==> config.mk <==
export PLATFORM = ihp-sg13g2
export DESIGN_NAME = dcache_ctrl
export DESIGN_NICKNAME = d
export VERILOG_FILES = /design/src/rtl/dcache_ctrl.sv
export SDC_FILE = /design/constraint.sdc
export NUM_CORES = 1
export LEC_CHECK = 0
export ABC_AREA = 1
export BUFFER_PORTS_ARGS = -buffer_cell sg13g2_buf_4
export CORE_UTILIZATION = 25
export CTS_BUF_LIST = sg13g2_buf_2
export DETAILED_ROUTE_END_ITERATION = 8
export GPL_ROUTABILITY_DRIVEN = 0
export SYNTH_ARGS = -nofsm -noshare
export SYNTH_HDL_FRONTEND = slang
export SYNTH_SLANG_ARGS = --single-unit
==> constraint.sdc <==
create_clock -name clk -period 5.7 [get_ports clk]
set_input_delay 0.57 -clock clk [delete_from_list [all_inputs] [get_ports clk]]
set_output_delay 0.57 -clock clk [all_outputs]
set_load 0.01 [all_outputs]
==> src/rtl/dcache_ctrl.sv <==
// Direct-mapped, write-back, write-allocate data cache between the MEM stage
// and a line-wide main memory. Misses stall the pipeline, write back a dirty
// victim, then fill the line through a request/ready handshake.
module dcache_ctrl #(
  parameter int unsigned ADDR_W     = 16,
  parameter int unsigned DATA_W     = 16,
  parameter int unsigned LINE_WORDS = 4,
  parameter int unsigned NUM_LINES  = 8
) (
  input  logic                                    clk,
  input  logic                                    rst,
  input  logic                                    cpu_re,
  input  logic                                    cpu_we,
  input  logic [ADDR_W-1:0]                       cpu_addr,
  input  logic [DATA_W-1:0]                       cpu_wdata,
  output logic [DATA_W-1:0]                       cpu_rdata,
  output logic                                    cpu_stall,
  output logic                                    mem_rd_req,
  output logic                                    mem_wr_req,
  output logic [ADDR_W-$clog2(LINE_WORDS)-1:0]    mem_addr,
  output logic [DATA_W*LINE_WORDS-1:0]            mem_wdata,
  input  logic [DATA_W*LINE_WORDS-1:0]            mem_rdata,
  input  logic                                    mem_ready,
  output logic [15:0]                             miss_cnt
);

  localparam int unsigned OFF_W   = $clog2(LINE_WORDS);
  localparam int unsigned IDX_W   = $clog2(NUM_LINES);
  localparam int unsigned TAG_W   = ADDR_W - OFF_W - IDX_W;
  localparam int unsigned LADDR_W = ADDR_W - OFF_W;
  localparam int unsigned LINE_W  = DATA_W * LINE_WORDS;
  localparam int unsigned CNT_W   = 16;

  typedef enum logic [1:0] {
    IDLE,
    WRBACK,
    FILL
  } state_t;

  state_t state_q, state_d;

  // Line storage: data and tags are not reset, valid/dirty are.
  logic [DATA_W-1:0] data_mem [NUM_LINES][LINE_WORDS];
  logic [TAG_W-1:0]  tag_mem  [NUM_LINES];
  logic [NUM_LINES-1:0] valid_q;
  logic [NUM_LINES-1:0] dirty_q;
  logic [CNT_W-1:0]     cnt_q;

  logic [OFF_W-1:0] off;
  logic [IDX_W-1:0] idx;
  logic [TAG_W-1:0] tag;
  logic             req;
  logic             hit;
  logic [LINE_W-1:0] victim_line;

  logic store_hit;
  logic wb_done;
  logic fill_done;
  logic miss_start;

  assign off = cpu_addr[OFF_W-1:0];
  assign idx = cpu_addr[OFF_W +: IDX_W];
  assign tag = cpu_addr[ADDR_W-1 -: TAG_W];
  assign req = cpu_re | cpu_we;
  assign hit = valid_q[idx] && (tag_mem[idx] == tag);
  assign miss_cnt = cnt_q;

  // Flatten the indexed line for write-back, word 0 in the LSBs.
  for (genvar w = 0; w < LINE_WORDS; w++) begin : g_victim
    assign victim_line[w*DATA_W +: DATA_W] = data_mem[idx][w];
  end

  // State register.
  always_ff @(posedge clk) begin
    if (rst) state_q <= IDLE;
    else     state_q <= state_d;
  end

  // Next-state, pipeline responses and memory request outputs.
  always_comb begin
    state_d    = state_q;
    cpu_stall  = 1'b0;
    cpu_rdata  = '0;
    mem_rd_req = 1'b0;
    mem_wr_req = 1'b0;
    mem_addr   = '0;
    mem_wdata  = '0;
    store_hit  = 1'b0;
    wb_done    = 1'b0;
    fill_done  = 1'b0;
    miss_start = 1'b0;
    case (state_q)
      IDLE: begin
        if (req) begin
          if (hit) begin
            if (cpu_we) store_hit = 1'b1;
            else        cpu_rdata = data_mem[idx][off];
          end else begin
            cpu_stall  = 1'b1;
            miss_start = 1'b1;
            state_d    = (valid_q[idx] && dirty_q[idx]) ? WRBACK : FILL;
          end
        end
      end
      WRBACK: begin
        cpu_stall  = 1'b1;
        mem_wr_req = 1'b1;
        mem_addr   = LADDR_W'({tag_mem[idx], idx});
        mem_wdata  = victim_line;
        if (mem_ready) begin
          wb_done = 1'b1;
          state_d = FILL;
        end
      end
      FILL: begin
        cpu_stall  = 1'b1;
        mem_rd_req = 1'b1;
        mem_addr   = cpu_addr[ADDR_W-1:OFF_W];
        if (mem_ready) begin
          fill_done = 1'b1;
          state_d   = IDLE;
        end
      end
      default: state_d = IDLE;
    endcase
  end

  // Valid and dirty bookkeeping; reset invalidates every line.
  always_ff @(posedge clk) begin
    if (rst) begin
      valid_q <= '0;
      dirty_q <= '0;
    end else if (fill_done) begin
      valid_q[idx] <= 1'b1;
      dirty_q[idx] <= 1'b0;
    end else if (wb_done) begin
      dirty_q[idx] <= 1'b0;
    end else if (store_hit) begin
      dirty_q[idx] <= 1'b1;
    end
  end

  // Data and tag arrays: line fill or single-word store.
  always_ff @(posedge clk) begin
    if (fill_done) begin
      for (int w = 0; w < LINE_WORDS; w++) begin
        data_mem[idx][OFF_W'(w)] <= mem_rdata[w*DATA_W +: DATA_W];
      end
      tag_mem[idx] <= tag;
    end else if (store_hit) begin
      data_mem[idx][off] <= cpu_wdata;
    end
  end

  // Saturating miss counter, bumped on every miss leaving IDLE.
  always_ff @(posedge clk) begin
    if (rst) begin
      cnt_q <= '0;
    end else if (miss_start && (cnt_q != {CNT_W{1'b1}})) begin
      cnt_q <= cnt_q + CNT_W'(1);
    end
  end

endmodule
==> ihp-sg13g2_excerpts/config.mk <==
# From ihp-sg13g2/config.mk (excerpt)
# The design's config.mk overrides what is set with ?=.
export DONT_USE_CELLS += \
sg13g2_lgcp_1 \
sg13g2_sighold \
sg13g2_slgcp_1 \
sg13g2_dfrbp_2
export IO_PLACER_V ?= Metal2
export IO_PLACER_H ?= Metal3
export MIN_ROUTING_LAYER    ?= Metal2
export MAX_ROUTING_LAYER    ?= Metal5
==> ihp-sg13g2_excerpts/tech.lef <==
# From ihp-sg13g2/lef/sg13g2_tech.lef (excerpt)
LAYER Metal1
  TYPE ROUTING ;
  DIRECTION HORIZONTAL ;
  PITCH 0.42 ;
  WIDTH 0.16 ;
END Metal1
LAYER Metal2
  TYPE ROUTING ;
  DIRECTION VERTICAL ;
  PITCH 0.48 ;
  WIDTH 0.20 ;
END Metal2
LAYER Metal3
  TYPE ROUTING ;
  DIRECTION HORIZONTAL ;
  PITCH 0.42 ;
  WIDTH 0.20 ;
END Metal3
LAYER Metal4
  TYPE ROUTING ;
  DIRECTION VERTICAL ;
  PITCH 0.48 ;
  WIDTH 0.20 ;
END Metal4
LAYER Metal5
  TYPE ROUTING ;
  DIRECTION HORIZONTAL ;
  PITCH 0.42 ;
  WIDTH 0.20 ;
END Metal5
# From ihp-sg13g2/lef/sg13g2_stdcell.lef (excerpt)
SITE CoreSite
  CLASS CORE ;
  SIZE 0.48 BY 3.78 ;
END CoreSite
==> ihp-sg13g2_excerpts/setRC.tcl <==
# From ihp-sg13g2/setRC.tcl (excerpt)
# kohm/um and pF/um, for estimates until the routed wires are extracted.
set_layer_rc -layer Metal2 -resistance 2.53519E-03 -capacitance 1.69121E-04
set_layer_rc -layer Metal3 -resistance 1.54329E-03 -capacitance 1.82832E-04
set_layer_rc -layer Metal4 -resistance 6.31424E-04 -capacitance 1.66454E-04
set_layer_rc -layer Metal5 -resistance 6.84051E-04 -capacitance 8.57431E-05
set_wire_rc -signal -resistance 2.07259E-03 -capacitance 1.73072E-04
set_wire_rc -clock -resistance 2.48603E-03 -capacitance 1.44812E-04
==> ihp-sg13g2_excerpts/cells.lib <==
/* Parts of the Liberty data used for synthesis and timing (excerpt, values as in the source). It
   holds, for a selection of cell families, the type with the most total area after synthesis of run
   1. Some cells of the worst setup path after layout of run 1 are included. Some of that path's
   arcs have their delay table, in full. Where several tables fit an arc's edges, the slowest sets
   its delay; tables that set no delay on this path are left out. Further tables are examples, with
   their first few index points only. Everything else is left out. */
/* ihp-sg13g2/lib/sg13g2_stdcell_typ_1p20V_25C.lib */
library (sg13g2_stdcell_typ_1p20V_25C) {
  delay_model : table_lookup;
  capacitive_load_unit (1,pf);
  leakage_power_unit : "1pW";
  time_unit : "1ns";
  voltage_unit : "1V";
  input_threshold_pct_fall : 50;
  input_threshold_pct_rise : 50;
  nom_temperature : 25;
  nom_voltage : 1.2;
  output_threshold_pct_fall : 50;
  output_threshold_pct_rise : 50;
  slew_lower_threshold_pct_fall : 20;
  slew_lower_threshold_pct_rise : 20;
  slew_upper_threshold_pct_fall : 80;
  slew_upper_threshold_pct_rise : 80;
  operating_conditions (sg13g2_stdcell_typ_1p20V_25C) {
    process : 1;
    temperature : 25;
    voltage : 1.2;
  }
  power_lut_template (POWER_7x7ds1) {
    variable_1 : input_transition_time;
    variable_2 : total_output_net_capacitance;
  }
  lu_table_template (TIMING_DELAY_7x7ds1) {
    variable_1 : input_net_transition;
    variable_2 : total_output_net_capacitance;
  }
  power_lut_template (passive_POWER_7x1ds1) {
    variable_1 : input_transition_time;
  }
  cell (sg13g2_a22oi_1) {
    area : 10.8486;
    cell_leakage_power : 138.865;
    pin (Y) {
      direction : "output";
      function : "!((A1*A2)+(B1*B2))";
      timing () {
        related_pin : "A1";
        timing_sense : negative_unate;
        timing_type : combinational;
        when : "(A2 * B1)";
        cell_fall (TIMING_DELAY_7x7ds1) {
          index_1 ("0.0186, 0.0966, 0.174, 0.3294, 0.6408, 1.263, 2.5074");
          index_2 ("0.001, 0.0234, 0.039, 0.0648, 0.108, 0.18, 0.3");
          values ( \
            "0.0444888, 0.13967, 0.203851, 0.309468, 0.486088, 0.779738, 1.26916", \
            "0.0760862, 0.181709, 0.246306, 0.351995, 0.528418, 0.822452, 1.31172", \
            "0.0964667, 0.219119, 0.286968, 0.394017, 0.570446, 0.864198, 1.35382", \
            "0.125164, 0.278817, 0.357611, 0.473245, 0.653671, 0.947439, 1.43627", \
            "0.165257, 0.368365, 0.467166, 0.605635, 0.80794, 1.11461, 1.60538", \
            "0.218782, 0.495993, 0.626001, 0.805434, 1.05386, 1.40935, 1.93562", \
            "0.289321, 0.667657, 0.847273, 1.08691, 1.41549, 1.86299, 2.49097" \
          );
        }
      }
    }
    pin (A1) {
      direction : "input";
      capacitance : 0.00310361;
    }
    pin (A2) {
      direction : "input";
      capacitance : 0.00309569;
    }
    pin (B1) {
      direction : "input";
      capacitance : 0.00303787;
    }
    pin (B2) {
      direction : "input";
      capacitance : 0.00301539;
    }
  }
  cell (sg13g2_buf_1) {
    area : 7.2576;
    pin (X) {
      direction : "output";
      function : "A";
      timing () {
        related_pin : "A";
        timing_sense : positive_unate;
        timing_type : combinational;
        cell_fall (TIMING_DELAY_7x7ds1) {
          index_1 ("0.0186, 0.0966, 0.174, 0.3294, 0.6408, 1.263, 2.5074");
          index_2 ("0.001, 0.0234, 0.039, 0.0648, 0.108, 0.18, 0.3");
          values ( \
            "0.0526983, 0.107891, 0.142774, 0.200168, 0.296146, 0.455843, 0.722237", \
            "0.0854813, 0.142136, 0.177085, 0.234525, 0.330515, 0.491617, 0.756459", \
            "0.105421, 0.163464, 0.198522, 0.256115, 0.352066, 0.511884, 0.778005", \
            "0.132725, 0.194589, 0.229552, 0.287209, 0.383192, 0.54323, 0.809102", \
            "0.16867, 0.237272, 0.27227, 0.32979, 0.425438, 0.585066, 0.851331", \
            "0.212305, 0.292907, 0.329177, 0.387075, 0.482603, 0.641712, 0.908017", \
            "0.262584, 0.362418, 0.402889, 0.463657, 0.559591, 0.719389, 0.985341" \
          );
        }
      }
    }
    pin (A) {
      direction : "input";
      capacitance : 0.00226339;
    }
  }
  cell (sg13g2_dfrbpq_1) {
    area : 48.9888;
    cell_leakage_power : 510.516;
    pin (Q) {
      direction : "output";
      function : "IQ";
    }
    pin (CLK) {
      direction : "input";
      capacitance : 0.00276968;
      internal_power () {
        rise_power (passive_POWER_7x1ds1) {
          index_1 ("0.0186, 0.0966, 0.174");
          values ( \
            "0.0110468, 0.0106605, 0.0106869" \
          );
        }
      }
    }
    pin (D) {
      direction : "input";
      capacitance : 0.00141962;
    }
    pin (RESET_B) {
      direction : "input";
      capacitance : 0.00508666;
    }
    ff (IQ,IQN) {
      clear : "RESET_B'";
      clocked_on : "CLK";
      next_state : "D";
    }
  }
  cell (sg13g2_nand2_2) {
    area : 10.8864;
    cell_leakage_power : 160.595;
    pin (Y) {
      direction : "output";
      function : "!(A*B)";
      internal_power () {
        related_pin : "B";
        rise_power (POWER_7x7ds1) {
          index_1 ("0.0186, 0.0966");
          index_2 ("0.001, 0.0468");
          values ( \
            "0.0038376, 0.00416932", \
            "0.00355756, 0.00389618" \
          );
        }
      }
    }
    pin (A) {
      direction : "input";
      capacitance : 0.00559162;
    }
    pin (B) {
      direction : "input";
      capacitance : 0.00571313;
    }
  }
  cell (sg13g2_nand4_1) {
    area : 10.8864;
    pin (Y) {
      direction : "output";
      function : "!(A*B*C*D)";
      timing () {
        related_pin : "A";
        timing_sense : negative_unate;
        timing_type : combinational;
        cell_rise (TIMING_DELAY_7x7ds1) {
          index_1 ("0.0186, 0.0966, 0.174, 0.3294, 0.6408, 1.263, 2.5074");
          index_2 ("0.001, 0.0234, 0.039, 0.0648, 0.108, 0.18, 0.3");
          values ( \
            "0.0272544, 0.0907524, 0.133989, 0.205571, 0.324984, 0.524647, 0.856507", \
            "0.0525253, 0.133998, 0.17854, 0.250373, 0.369852, 0.569288, 0.901467", \
            "0.0650716, 0.168484, 0.217994, 0.292364, 0.412489, 0.611684, 0.943915", \
            "0.0814472, 0.222153, 0.284059, 0.370227, 0.497999, 0.699821, 1.03207", \
            "0.0997191, 0.299722, 0.383367, 0.49595, 0.649433, 0.870393, 1.21101", \
            "0.115788, 0.398111, 0.518628, 0.67223, 0.877459, 1.15124, 1.53689", \
            "0.120122, 0.51377, 0.687656, 0.911749, 1.19725, 1.56992, 2.06166" \
          );
        }
      }
    }
    pin (A) {
      direction : "input";
      capacitance : 0.00287103;
    }
    pin (B) {
      direction : "input";
      capacitance : 0.00301034;
    }
    pin (C) {
      direction : "input";
      capacitance : 0.00302907;
    }
    pin (D) {
      direction : "input";
      capacitance : 0.00299934;
    }
  }
  cell (sg13g2_nor2_2) {
    area : 10.8864;
    cell_leakage_power : 165.861;
    pin (Y) {
      direction : "output";
      function : "!(A+B)";
    }
    pin (A) {
      direction : "input";
      capacitance : 0.00580332;
    }
    pin (B) {
      direction : "input";
      capacitance : 0.00560432;
    }
  }
}
---- The excerpt's cells in the synthesized netlist of run 1 ----
cells by type
  cell type         count  area (µm²)
  dfrbpq_1          634    31,058.9
  nand2_2           458    4,986.0
  a22oi_1           286    3,102.7
  nor2_2            193    2,101.1
  buf_1             129    936.2
  nand4_1           67     729.4
  other types (25)  1,982  19,399.6
  total             3,749  62,313.8

---- Slew, load and delay along the final worst setup path of run 1 ----
Extracted parasitics: loads include the wires, and delays are computed at the effective capacitance, not at the whole load.
start of the path
  path type ............................... input -> output
  arrival at the input port ............... 0.5700 ns
arc by arc
  cell type  timing arc  transitions  wire delay to the input (ns)  input slew (ns)  load capacitance (pF)  cell delay (ns)  output arrival (ns)
  buf_4      A->X        fall->fall   0.0001                        0.0002           0.0497                 0.0869           0.6570
  buf_1      A->X        fall->fall   0.0004                        0.0509           0.0503                 0.1813           0.8386
  nor3_2     C->Y        fall->rise   0.0013                        0.1599           0.0356                 0.2518           1.0916
  buf_1      A->X        rise->rise   0.0010                        0.2601           0.0762                 0.3342           1.4268
  buf_1      A->X        rise->rise   0.0013                        0.3139           0.0421                 0.2510           1.6791
  buf_1      A->X        rise->rise   0.0008                        0.1773           0.0498                 0.2446           1.9245
  buf_1      A->X        rise->rise   0.0012                        0.2079           0.0480                 0.2453           2.1710
  buf_1      A->X        rise->rise   0.0012                        0.2006           0.0711                 0.3085           2.4807
  buf_1      A->X        rise->rise   0.0010                        0.2932           0.0726                 0.3313           2.8130
  buf_1      A->X        rise->rise   0.0016                        0.2993           0.0334                 0.2239           3.0385
  a22oi_1    A1->Y       rise->fall   0.0005                        0.1427           0.0064                 0.1163           3.1554
  nand4_1    A->Y        fall->rise   0.0001                        0.1014           0.0258                 0.1425           3.2980
  a21oi_1    A1->Y       rise->fall   0.0010                        0.1304           0.0037                 0.0905           3.3895
  a21oi_1    A1->Y       fall->rise   0.0000                        0.0602           0.0098                 0.1140           3.5035
  buf_4      A->X        rise->rise   0.0001                        0.1314           0.0144                 0.1371           3.6407
at the end point
  arrival time ............................ 3.6409 ns
  required time ........................... 5.1300 ns
  setup slack ............................. 1.4891 ns

==> results of run 1 <==
-- synth_stat cells --
cell type  count  share of area [%]
nand2_1      682                7.9
dfrbpq_1     634                 50
nand2_2      458                8.0
inv_1        296                2.6
a22oi_1      286                5.0
nor2_2       193                3.4
a21oi_2      192                4.5
nor2_1       157                1.8
buf_1        129                1.5
a21oi_1      123                1.8
o21ai_1      113                1.6
nand3_1       84                1.2
buf_8         83                3.1
and2_1        72                1.0
nand4_1       67                1.2
buf_4         58                1.4
buf_2         40               0.58
buf_16        33                2.4
nor3_2        15               0.39
nor2b_2        8               0.16
xnor2_1        7               0.16
xor2_1         5               0.12
inv_2          3              0.035
inv_8          2              0.058
nand3b_1       2              0.041
nor3_1         2              0.029
a21o_1         1              0.020
inv_16         1              0.055
inv_4          1              0.017
nand2b_1       1              0.015
tiehi          1              0.012
-- cell usage in the layout (no fill, tap or decap), drive strengths merged, types with 67 or more instances in the layout --
cell type	n
o21ai	113
and2	72
a21oi	315
dfrbpq	634
inv	373
tiehi	634
nand2	1140
a22oi	286
nand3	84
buf	743
nor2	350
nand4	67
-- worst min-delay path, stage by stage --
cell and delay (ns):
buf_4 0.07, nand2_1 0.06, nor2_2 0.09, nand2_2 0.06, a21oi_2 0.05
-- per-layer routing --
layer   track usage, %  share of wire [%]  vias up
Metal3           12.73                 52      543
Metal4          0.1095                2.5       41
Metal5          0.2416                1.0        -
Metal1               -                  -    14041
Metal2           13.88                 44    12591
-- layout make-up --
class	instances	area (um2)
inverters	303	1715
clock inverters	70	388.3
multi-input cells	2468	23950
clock buffers	209	1896
repair buffers	550	5450
tie cells	634	4601
flip-flops and latches	634	31060
fillers	16730	177900
-- kinds of logic after synthesis --
group                  share of synthesized area, %
flip-flops                                    49.84
AO/OA/AOI/OAI                                 12.91
XOR/XNOR                                     0.2795
buffers and inverters                         11.73
other                                       0.01165
AND/OR/NAND/NOR                               25.23
-- timing repair --
action                                 CTS  global route
hold buffers                             9             7
setup endpoints to repair                0             0
endpoints found under the hold margin   25            14
setup buffers                            0             0
resized for setup                        0             0
-- worst max path at each step --
stage / cells after the start / to / startpoint / slack [ns]
final: 15 / cpu_rdata[7] / cpu_addr[2] / 1.49
after global routing: 15 / cpu_rdata[14] / cpu_addr[2] / 1.27
after CTS: 15 / cpu_rdata[6] / cpu_addr[2] / 1.49
after detailed placement: 15 / cpu_rdata[6] / cpu_addr[2] / 1.50
after global placement: 15 / cpu_rdata[7] / cpu_addr[2] / 1.53
after floorplan: 16 / cpu_rdata[10] / cpu_addr[3] / 3.21
-- where the power goes --
part           switching, mW  internal [mW]  total [mW]
Combinational          0.627          0.345       0.972
Sequential             0.195           6.45        6.65
Clock                   1.20          0.761        1.97
-- flip-flops by register name, indices dropped and copies added, names as in the netlist --
signal,flops
data_mem,512
miss_cnt,16
tag_mem,88
dirty_q,8
state_q,2
valid_q,8
-- stage by stage --
stage	cell area [um2]	setup slack (ns)	util (%)
floorplan	66920	3.207	-
global placement	66510	1.525	26.93
detailed placement	66510	1.501	26.93
CTS	68940	1.495	27.92
global route	69060	1.273	27.96
finish	69060	1.489	27.96
==> key figures, run 1 <==
Synthesis
  – Gate Count Post-Synth: 3749
  – Sequential-to-total area share from yosys stat: 49.84%
  – Synth Area per Inst: 16.62 um2
  – Yosys reg bits: 634
  – Synthesized cell area: 62320 um2
  – YS warnings: 1
  – Netlist cell types: 31

Critical path
  – Crit-path max cell delay: 0.33 ns
  – R2R Setup Slk: 2.68 ns
  – Worst path bufs/invs: 10
  – Cells on worst reg2reg path: 16
  – Startpoint types: input pin
  – CP Cell Sequence: buf_4 > buf_1 > nor3_2 > buf_1 > buf_1 > buf_1 > buf_1 > buf_1 > buf_1 > buf_1 > a22oi_1 > nand4_1 > a21oi_1 > a21oi_1 > buf_4
  – Critical path fanouts, max: 8
  – CP max-delay cell: buf_1
  – R2R Path Start: tag_mem[5][9]
  – Crit. End Element: primary output
  – Crit path DAT: 3.64 ns
  – CP required: 5.13 ns
  – Crit Path Class: input pin to primary output
  – Family with the most delay on the worst path: buffers and inverters
  – Worst flop-to-flop path endpoint: data_mem[0][48]
  – Most Frequent Cell on Critical Path: buf_1

Floorplanning
  – Initial Util: 25.24%
  – Core area: 247000 um2
  – IO Pins: 214
  – Tap cells: 0
  – DIE WIDTH: 534.3 um
  – Die area: 285500 um2
  – Die Ht: 534.3 um
  – Row count: 131

Placed design
  – Hpwl dp: 117500 um
  – Port buffer count: 181
  – Placed Instances: 4573

Global route
  – Total Routing Usage GR: 6.743%
  – Gr ovfl total: 0
  – Vias in the first global route: 28417
  – Largest net degree at the start of global routing: 17
  – Initial antenna violation count: 1
  – First-pass GRT wire length: 221000 um

Clock network
  – CTS root buffer: buf_2
  – Max clock buf depth: 4
  – CTS Buf Count: 193
  – CTS tree: built
  – H-tree lvl count: 5
  – Worst skew pair latency: 0.76 ns
  – Clock sink count: 634
  – Reg clk slew, reported paths: 0.06 ns

Drt
  – DRC: 0
  – Final WL: 150900 um
  – Pre-Repair DR Iteration Count: 4
  – Metal3 wire len: 78450 um
  – WL Metal4: 3793 um
  – Wire length on Metal2: 67090 um
  – DR vias: 27216
  – Via density per instance: 5.591
  – DR WL/cell: 31.00 um
  – Post-route ant nets: 0
  – Drt initial violations: 1502

STA
  – Max Freq: 237.5 MHz
  – Skew final: 0.04661 ns
  – Min Tclk post-route: 4.211 ns
  – Hold Fails Final Rpt: 0
  – Slew Limit Fails: 0
  – Tcrit/Tclk final: 73.88%
  – Unrepaired setup endpoints after global routing: false
  – Slew @ Worst Pin: 1.230 ns
  – Final setup viols: 0
  – Final setup TNS: 0 ns
  – Max-fanout violation count: 1
  – Hold slack final: 0.1976 ns
  – Slew Limit Headroom: 50.93%

Final layout
  – P&R area growth vs syn: 10.80%
  – Nets@finish: 4885
  – Non-filler cells, final: 4868
  – Antenna fix cells: 0
  – Share of cells above drive strength 1: 26.03%

Worst hold path
  – Hold Path Stages: 5
  – Hold WC Path Type: input pin to register
  – Worst hold start: cpu_addr[1]
  – Worst hold endpoint: data_mem[5][27]

Outcome
  – Status: finished, violations left
  – Failing checks: fanout limit

Pwr
  – Max rail drop VDD: 6972 uV
  – Leak pwr: 11400 nW
  – PnR Total Power: 9.591 mW
  – Cell Pwr Density: 138.9 nW/um2

Job
  – Maxcap violations: 0
No activity file was read; power rests on OpenSTA's default activity.
==> run 2, diff against run 1 <==
Clock period 5.7 ns to 3.4 ns, I/O delays scaled along.
==> key figures, run 2 (same netlist as run 1, synthesis figures left out) <==
Clock network
  – CTS tree: built
  – H-tree lvl count: 5 (unchanged)
  – Clock sink count: 634 (unchanged)
  – CTS root buffer: buf_2
  – CTS Buf Count: 196 (+1.6%)
  – Max clock buf depth: 4 (unchanged)
  – Reg clk slew, reported paths: 0.06 ns (about the same)
  – Worst skew pair latency: 0.79 ns (+0.03 ns)

Placed design
  – DP Area: 67280 um2 (+1.2%)
  – Port buffer count: 181 (unchanged)
  – Hpwl dp: 118700 um (+0.97%)

Critical path
  – Crit path DAT: 2.97 ns (-0.67 ns)
  – Critical path fanouts, max: 8 (unchanged)
  – Crit Path Class: input pin to primary output
  – CP required: 3.06 ns (-2.07 ns)
  – Crit. End Element: primary output
  – Startpoint types: input pin

Final layout
  – Commonest non-fill, non-tap cells in the layout: nand2_1, dfrbpq_1, tiehi
  – Nets@finish: 5012 (+2.6%)
  – P&R area growth vs syn: 13.55%
  – Finished Cell Area: 70770 um2 (+2.5%)
  – Commonest non-fill, non-tap cell in the layout: nand2_1
  – Reg with most FFs: data_mem
  – Antenna fix cells: 0 (unchanged)
  – Share of cells above drive strength 1: 26.77% (+0.75 points)
  – Max reg flops: 512 (unchanged)

Pwr
  – P_sw: 3.420 mW (+69%)
  – Clock group share of total power: 20.6% (about the same)
  – Cell Pwr Density: 228.4 nW/um2 (+64%)
  – Flop pwr share: 69.0% (-0.3 points)
  – Switching share of total power: 21.16% (+0.10 points)
  – Max rail drop VDD: 9689 uV (+39%)
  – Int Pwr: 12.73 mW (+68%)
  – Leak pwr: 11320 nW (-0.69%)
  – Comb pwr share: 10.4% (+0.3 points)

STA
  – Final setup TNS: 0 ns (unchanged)
  – Slew Limit Fails: 0 (unchanged)
  – Unrepaired setup endpoints after global routing: false
  – Hold Fails Final Rpt: 0 (unchanged)
  – Tcrit/Tclk final: 97.34%
  – Slew @ Worst Pin: 0.9339 ns (-0.2965 ns)
  – Skew final: 0.06636 ns (+0.01974 ns)
  – Slew Limit Headroom: 62.75% (+12 points)
  – Min Tclk post-route: 3.309 ns
  – Final setup viols: 0 (unchanged)
  – Max Freq: 302.2 MHz
  – Max-fanout violation count: 1 (unchanged)
  – Hold slack final: 0.1620 ns (-0.03565 ns)

Drt
  – Via density per instance: 5.551 (-0.71%)
  – DR WL/cell: 30.44 um (-1.8%)
  – WL Metal4: 4463 um (+18%)
  – Metal3 wire len: 79410 um (+1.2%)
  – Uppermost routed layer: Metal5
  – Post-route ant nets: 0 (unchanged)
  – DR vias: 27723 (+1.9%)
  – Final WL: 152000 um (+0.74%)
  – DRC: 0 (unchanged)
  – Pre-Repair DR Iteration Count: 7 (+3)
  – Drt initial violations: 1509 (+0.47%)
  – Wire length on Metal2: 67160 um (+0.11%)

Global route
  – Vias in the first global route: 28634 (+0.76%)
  – Gr ovfl total: 0 (unchanged)
  – Total Routing Usage GR: 6.724% (-0.020 points)
  – Largest net degree at the start of global routing: 17 (unchanged)
  – Initial antenna violation count: 2 (+1)
  – First-pass GRT wire length: 220000 um (-0.44%)

Outcome
  – Status: finished, violations left
  – Failing checks: fanout limit

Floorplanning
  – Core area: 247000 um2 (unchanged)
  – IO Pins: 214 (unchanged)
  – Tap cells: 0 (unchanged)
  – Initial Util: 25.24% (unchanged)
  – Die area: 285500 um2 (unchanged)
  – DIE WIDTH: 534.3 um (unchanged)
  – Row count: 131 (unchanged)
  – Die Ht: 534.3 um (unchanged)

Worst hold path
  – Hold WC Path Type: input pin to register

Job
  – Maxcap violations: 0 (unchanged)
run 2: worst max-delay path, cell delays in order:
cell	delay, ns
buf_4	0.12
buf_1	0.19
nor3_2	0.09
buf_2	0.16
buf_1	0.15
buf_2	0.18
buf_1	0.19
a22oi_1	0.11
nand4_1	0.43
a22oi_1	0.52
a21oi_1	0.33
buf_4	0.15
run 2: power by group through the flow:
stage	combinational [mW]	sequential, mW	clock (mW)
detailed placement	1.59	11.3	0
floorplan	1.12	11.2	0
global placement	1.56	11.3	0
CTS	1.65	11.2	3.29
global route	1.84	11.2	3.67
finish	1.68	11.2	3.32
run 2: path summary, 6_finish.rpt:
path                       from         endpoint  slack [ns]  cells after the start
setup reg to reg  tag_mem[4][8]  data_mem[5][58]        0.82                     19
hold reg to reg   tag_mem[1][7]    tag_mem[1][7]        0.29                      2
hold / removal      cpu_addr[2]  data_mem[2][58]        0.16                      7
setup / recovery    cpu_addr[2]    cpu_rdata[15]        0.09                     12
run 2: repair_timing:
item | CTS | global route
hold buffers | 66 | 5
hold endpoints to repair | 440 | 12
setup buffers | 0 | 2
endpoints found under the setup margin | 0 | 9
gates resized for setup | 0 | 1
run 2: layout make-up:
| type | instances | area (um2) |
|---|---|---|
| tie cells | 634 | 4601 |
| repair buffers | 674 | 7138 |
| clock buffers | 209 | 1896 |
| fillers | 16668 | 176200 |
| clock inverters | 72 | 410.1 |
| flip-flops and latches | 634 | 31060 |
| inverters | 303 | 1715 |
| multi-input cells | 2468 | 23950 |
run 2: layer usage:
metal / up-vias / GRT usage (%)
Metal1: 14305 / -
Metal2: 12813 / 13.76
Metal3: 564 / 12.81
Metal4: 41 / 0.1757
Metal5: - / 0.1296
run 2: metrics by stage:
step / instances / utilization [%] / total power, mW / worst slack, ns
finish: 4994 / 28.66 / 16.16 / 0.09056
global route: 4994 / 28.66 / 16.71 / 0.03092
CTS: 4987 / 28.61 / 16.10 / 0.1568
detailed placement: 4640 / 27.24 / 12.89 / 0.03440
global placement: 4640 / 27.24 / 12.84 / 0.07152
floorplan: 4382 / - / 12.31 / 1.367
==> run 3, diff against run 2 <==
Settings changed: ABC_AREA 1 to not set.
==> key figures, run 3 <==
Drt
  – Uppermost routed layer: Metal5
  – Pre-Repair DR Iteration Count: 5 (-2)
  – DR WL/cell: 37.50 um (+23%)
  – WL Metal4: 5074 um (+14%)
  – DR vias: 26579 (-4.1%)
  – Post-route ant nets: 0 (unchanged)
  – Wire length on Metal2: 66740 um (-0.63%)
  – Final WL: 157000 um (+3.3%)
  – Drt initial violations: 1602 (+6.2%)
  – DRC: 0 (unchanged)
  – Metal3 wire len: 84090 um (+5.9%)
  – Via density per instance: 6.348 (+14%)

Pwr
  – PnR Total Power: 16.45 mW (+1.7%)
  – Max rail drop VDD: 4655 uV (-52%)
  – Leak pwr: 10540 nW (-6.9%)
  – Cell Pwr Density: 241.3 nW/um2 (+5.6%)

Floorplanning
  – DIE WIDTH: 518.0 um (-3.0%)
  – Core area: 231600 um2 (-6.2%)
  – Row count: 127 (-3.1%)
  – IO Pins: 214 (unchanged)
  – Die area: 268400 um2 (-6.0%)
  – Die Ht: 518.0 um (-3.0%)
  – Tap cells: 0 (unchanged)
  – Initial Util: 25.19% (-0.048 points)

Outcome
  – Failing checks: fanout limit
  – Status: finished, violations left

Global route
  – Largest net degree at the start of global routing: 17 (unchanged)
  – Gr ovfl total: 0 (unchanged)
  – Vias in the first global route: 27573 (-3.7%)
  – Initial antenna violation count: 2 (unchanged)
  – First-pass GRT wire length: 224300 um (+1.9%)
  – Total Routing Usage GR: 7.394% (+0.67 points)

Synthesis
  – Dominant synthesized flop cell: dfrbpq_1
  – Most instantiated cells after synthesis: dfrbpq_1, a22oi_1, mux2_1, buf_1, o21ai_1
  – Netlist cell types: 38 (+23%)
  – Post-synth top area cell: dfrbpq_1
  – Cell with the most instances after synthesis: dfrbpq_1
  – Sequential-to-total area share from yosys stat: 53.26% (+3.4 points)
  – Yosys reg bits: 634 (unchanged)
  – Synthesized cell area: 58330 um2 (-6.4%)
  – Gate Count Post-Synth: 2995 (-20%)
  – Synth Area per Inst: 19.48 um2 (+17%)
  – Top cells by area, synth: dfrbpq_1, mux2_1, a22oi_1
  – YS warnings: 1 (unchanged)
  – Synth top area share: 53.26% (+3.4 points)

Critical path
  – Crit-path max cell delay: 0.31 ns (-0.21 ns)
  – Crit. End Element: primary output
  – CP Cell Sequence: buf_4 > buf_1 > nand2b_2 > nor2_1 > buf_1 > buf_1 > buf_1 > a22oi_1 > and4_1 > mux4_1 > nor4_1 > buf_4
  – Crit path DAT: 2.82 ns (-0.15 ns)
  – CP startpoint: cpu_addr[3]
  – Most Frequent Cell on Critical Path: buf_1
  – Worst flop-to-flop path endpoint: data_mem[6][48]
  – Startpoint types: input pin
  – Critical path fanouts, max: 8 (unchanged)
  – Cells on worst reg2reg path: 12 (-7)
  – Crit Path Class: input pin to primary output
  – R2R Path Start: tag_mem[0][3]
  – Critical path endpoint: cpu_rdata[8]
  – Worst path bufs/invs: 6 (-1)
  – Family with the most delay on the worst path: buffers and inverters
  – CP max-delay cell: buf_1
  – CP required: 3.06 ns (about the same)
  – R2R Setup Slk: 0.76 ns (-0.06 ns)
  – Cell count along the critical path: 12 (unchanged)

Clock network
  – H-tree lvl count: 5 (unchanged)
  – Worst skew pair latency: 0.76 ns (-0.03 ns)
  – CTS Buf Count: 191 (-2.6%)
  – CTS root buffer: buf_2
  – Max clock buf depth: 4 (unchanged)
  – Reg clk slew, reported paths: 0.06 ns (about the same)
  – Clock sink count: 634 (unchanged)
  – CTS tree: built

STA
  – Final WS setup: 0.2371 ns (+0.1465 ns)
  – Hold slack final: 0.1516 ns (-0.01041 ns)
  – Final setup TNS: 0 ns (unchanged)
  – Tcrit/Tclk final: 93.03% (-4.3 points)
  – Hold Fails Final Rpt: 0 (unchanged)
  – Slew Limit Fails: 0 (unchanged)
  – Max-fanout violation count: 2 (+1)
  – Unrepaired setup endpoints after global routing: false
  – Min Tclk post-route: 3.163 ns (-0.1465 ns)
  – Skew final: 0.06148 ns (-0.004871 ns)
  – Max Freq: 316.2 MHz (+4.6%)
  – Slew Limit Headroom: 79.28% (+17 points)
  – Slew @ Worst Pin: 0.5194 ns (-0.4145 ns)
  – Final setup viols: 0 (unchanged)

Final layout
  – Reg with most FFs: data_mem
  – Commonest non-fill, non-tap cells in the layout: dfrbpq_1, tiehi, a22oi_1
  – Non-filler cells, final: 4187 (-16%)
  – Share of cells above drive strength 1: 12.88% (-14 points)
  – Fill cells: 15249 (-8.5%)
  – P&R area growth vs syn: 16.85%
  – Util after Layout: 29.43% (+0.78 points)
  – Nets@finish: 4205 (-16%)
  – Max reg flops: 512 (unchanged)
  – Finished Cell Area: 68160 um2 (-3.7%)

Placed design
  – Port buffer count: 181 (unchanged)
  – Hpwl dp: 121400 um (+2.3%)
  – Placed Instances: 3843 (-17%)
  – Placement Setup Slack: 0.3054 ns (+0.2710 ns)
  – DP Area: 64790 um2 (-3.7%)

Job
  – Maxcap violations: 0 (unchanged)

Worst hold path
  – Hold WC Path Type: input pin to register
==> run 3: changes by cell type after synthesis, moves of 67 or more <==
cell,previous run,this run
nand2_1,682,276
mux2_1,0,372
and4_1,0,68
nor2_2,193,1
nand3_1,84,17
nand2_2,458,5
buf_1,129,281
a21oi_2,192,0
o21ai_1,113,281
nor2_1,157,90
inv_1,296,31
a22oi_1,286,529
a21oi_1,123,33
==> run 3: cell families (layout without fill, tap and decap cells) <==
| kind of cell | Yosys count | after routing | synth area share (%) |
|---|---|---|---|
| muxes | 398 | 398 | 13.27 |
| other | 1 | 637 | 0.01245 |
| buffers and inverters | 438 | 994 | 7.972 |
| DFF | 634 | 634 | 53.26 |
| and+or+nand+nor | 663 | 663 | 10.32 |
| AOI/OAI and AO/OA | 851 | 851 | 14.91 |
| xor gates and xnor gates | 10 | 10 | 0.2489 |
==> run 3: layout make-up <==
| class | count | area, um2 | area share, % |
|---|---|---|---|
| multi-input cells | 1922 | 22650 | 33.23 |
| diodes | 3 | 16.33 | 0.02396 |
| inverters | 33 | 183.3 | 0.2689 |
| clock buffers | 205 | 1860 | 2.729 |
| clock inverters | 68 | 384.7 | 0.5643 |
| repair buffers | 688 | 7408 | 10.87 |
| flip-flops and latches | 634 | 31060 | 45.57 |
| tie cells | 634 | 4601 | 6.751 |
==> run 3: routing by layer <==
metal | GRT usage (%) | vias up
Metal1 | - | 13040
Metal2 | 14.69 | 12604
Metal3 | 14.51 | 886
Metal4 | 0.1198 | 49
Metal5 | 0.1469 | -
==> run 3: where the power goes <==
part           internal [mW]  switching [mW]
Combinational          0.662           0.927
Clock                   1.25            2.01
Sequential              11.3           0.333
Total                   13.2            3.27
==> run 3: how the worst min path moves through the flow <==
| stage | endpoint | cells past startpoint | from |
|---|---|---|---|
| 2_1_floorplan | valid_q[0] | 2 | valid_q[0] |
| 3_3_place_gp | data_mem[0][55] | 2 | data_mem[0][55] |
| 3_5_place_dp | valid_q[0] | 2 | valid_q[0] |
| 4_1_cts | data_mem[4][60] | 4 | mem_rdata[12] |
| 5_1_grt | data_mem[4][38] | 4 | cpu_addr[0] |
| 6_report | data_mem[4][38] | 4 | cpu_addr[0] |
==> run 3: timing repair <==
action,CTS,global route
hold endpoints to repair,360,63
gates resized for setup,0,5
hold buffers,56,9
endpoints found under the setup margin,0,15
setup buffers,0,3
==> run 3: worst reg2reg max path, delay by kind of cell (launching register included) <==
family                 cells  stage delay, ns
buffers and inverters      4            0.82
flip-flops                 1            0.19
AO/OA/AOI/OAI              2            0.32
multiplexers               1            0.12
AND/OR/NAND/NOR            5            1.05
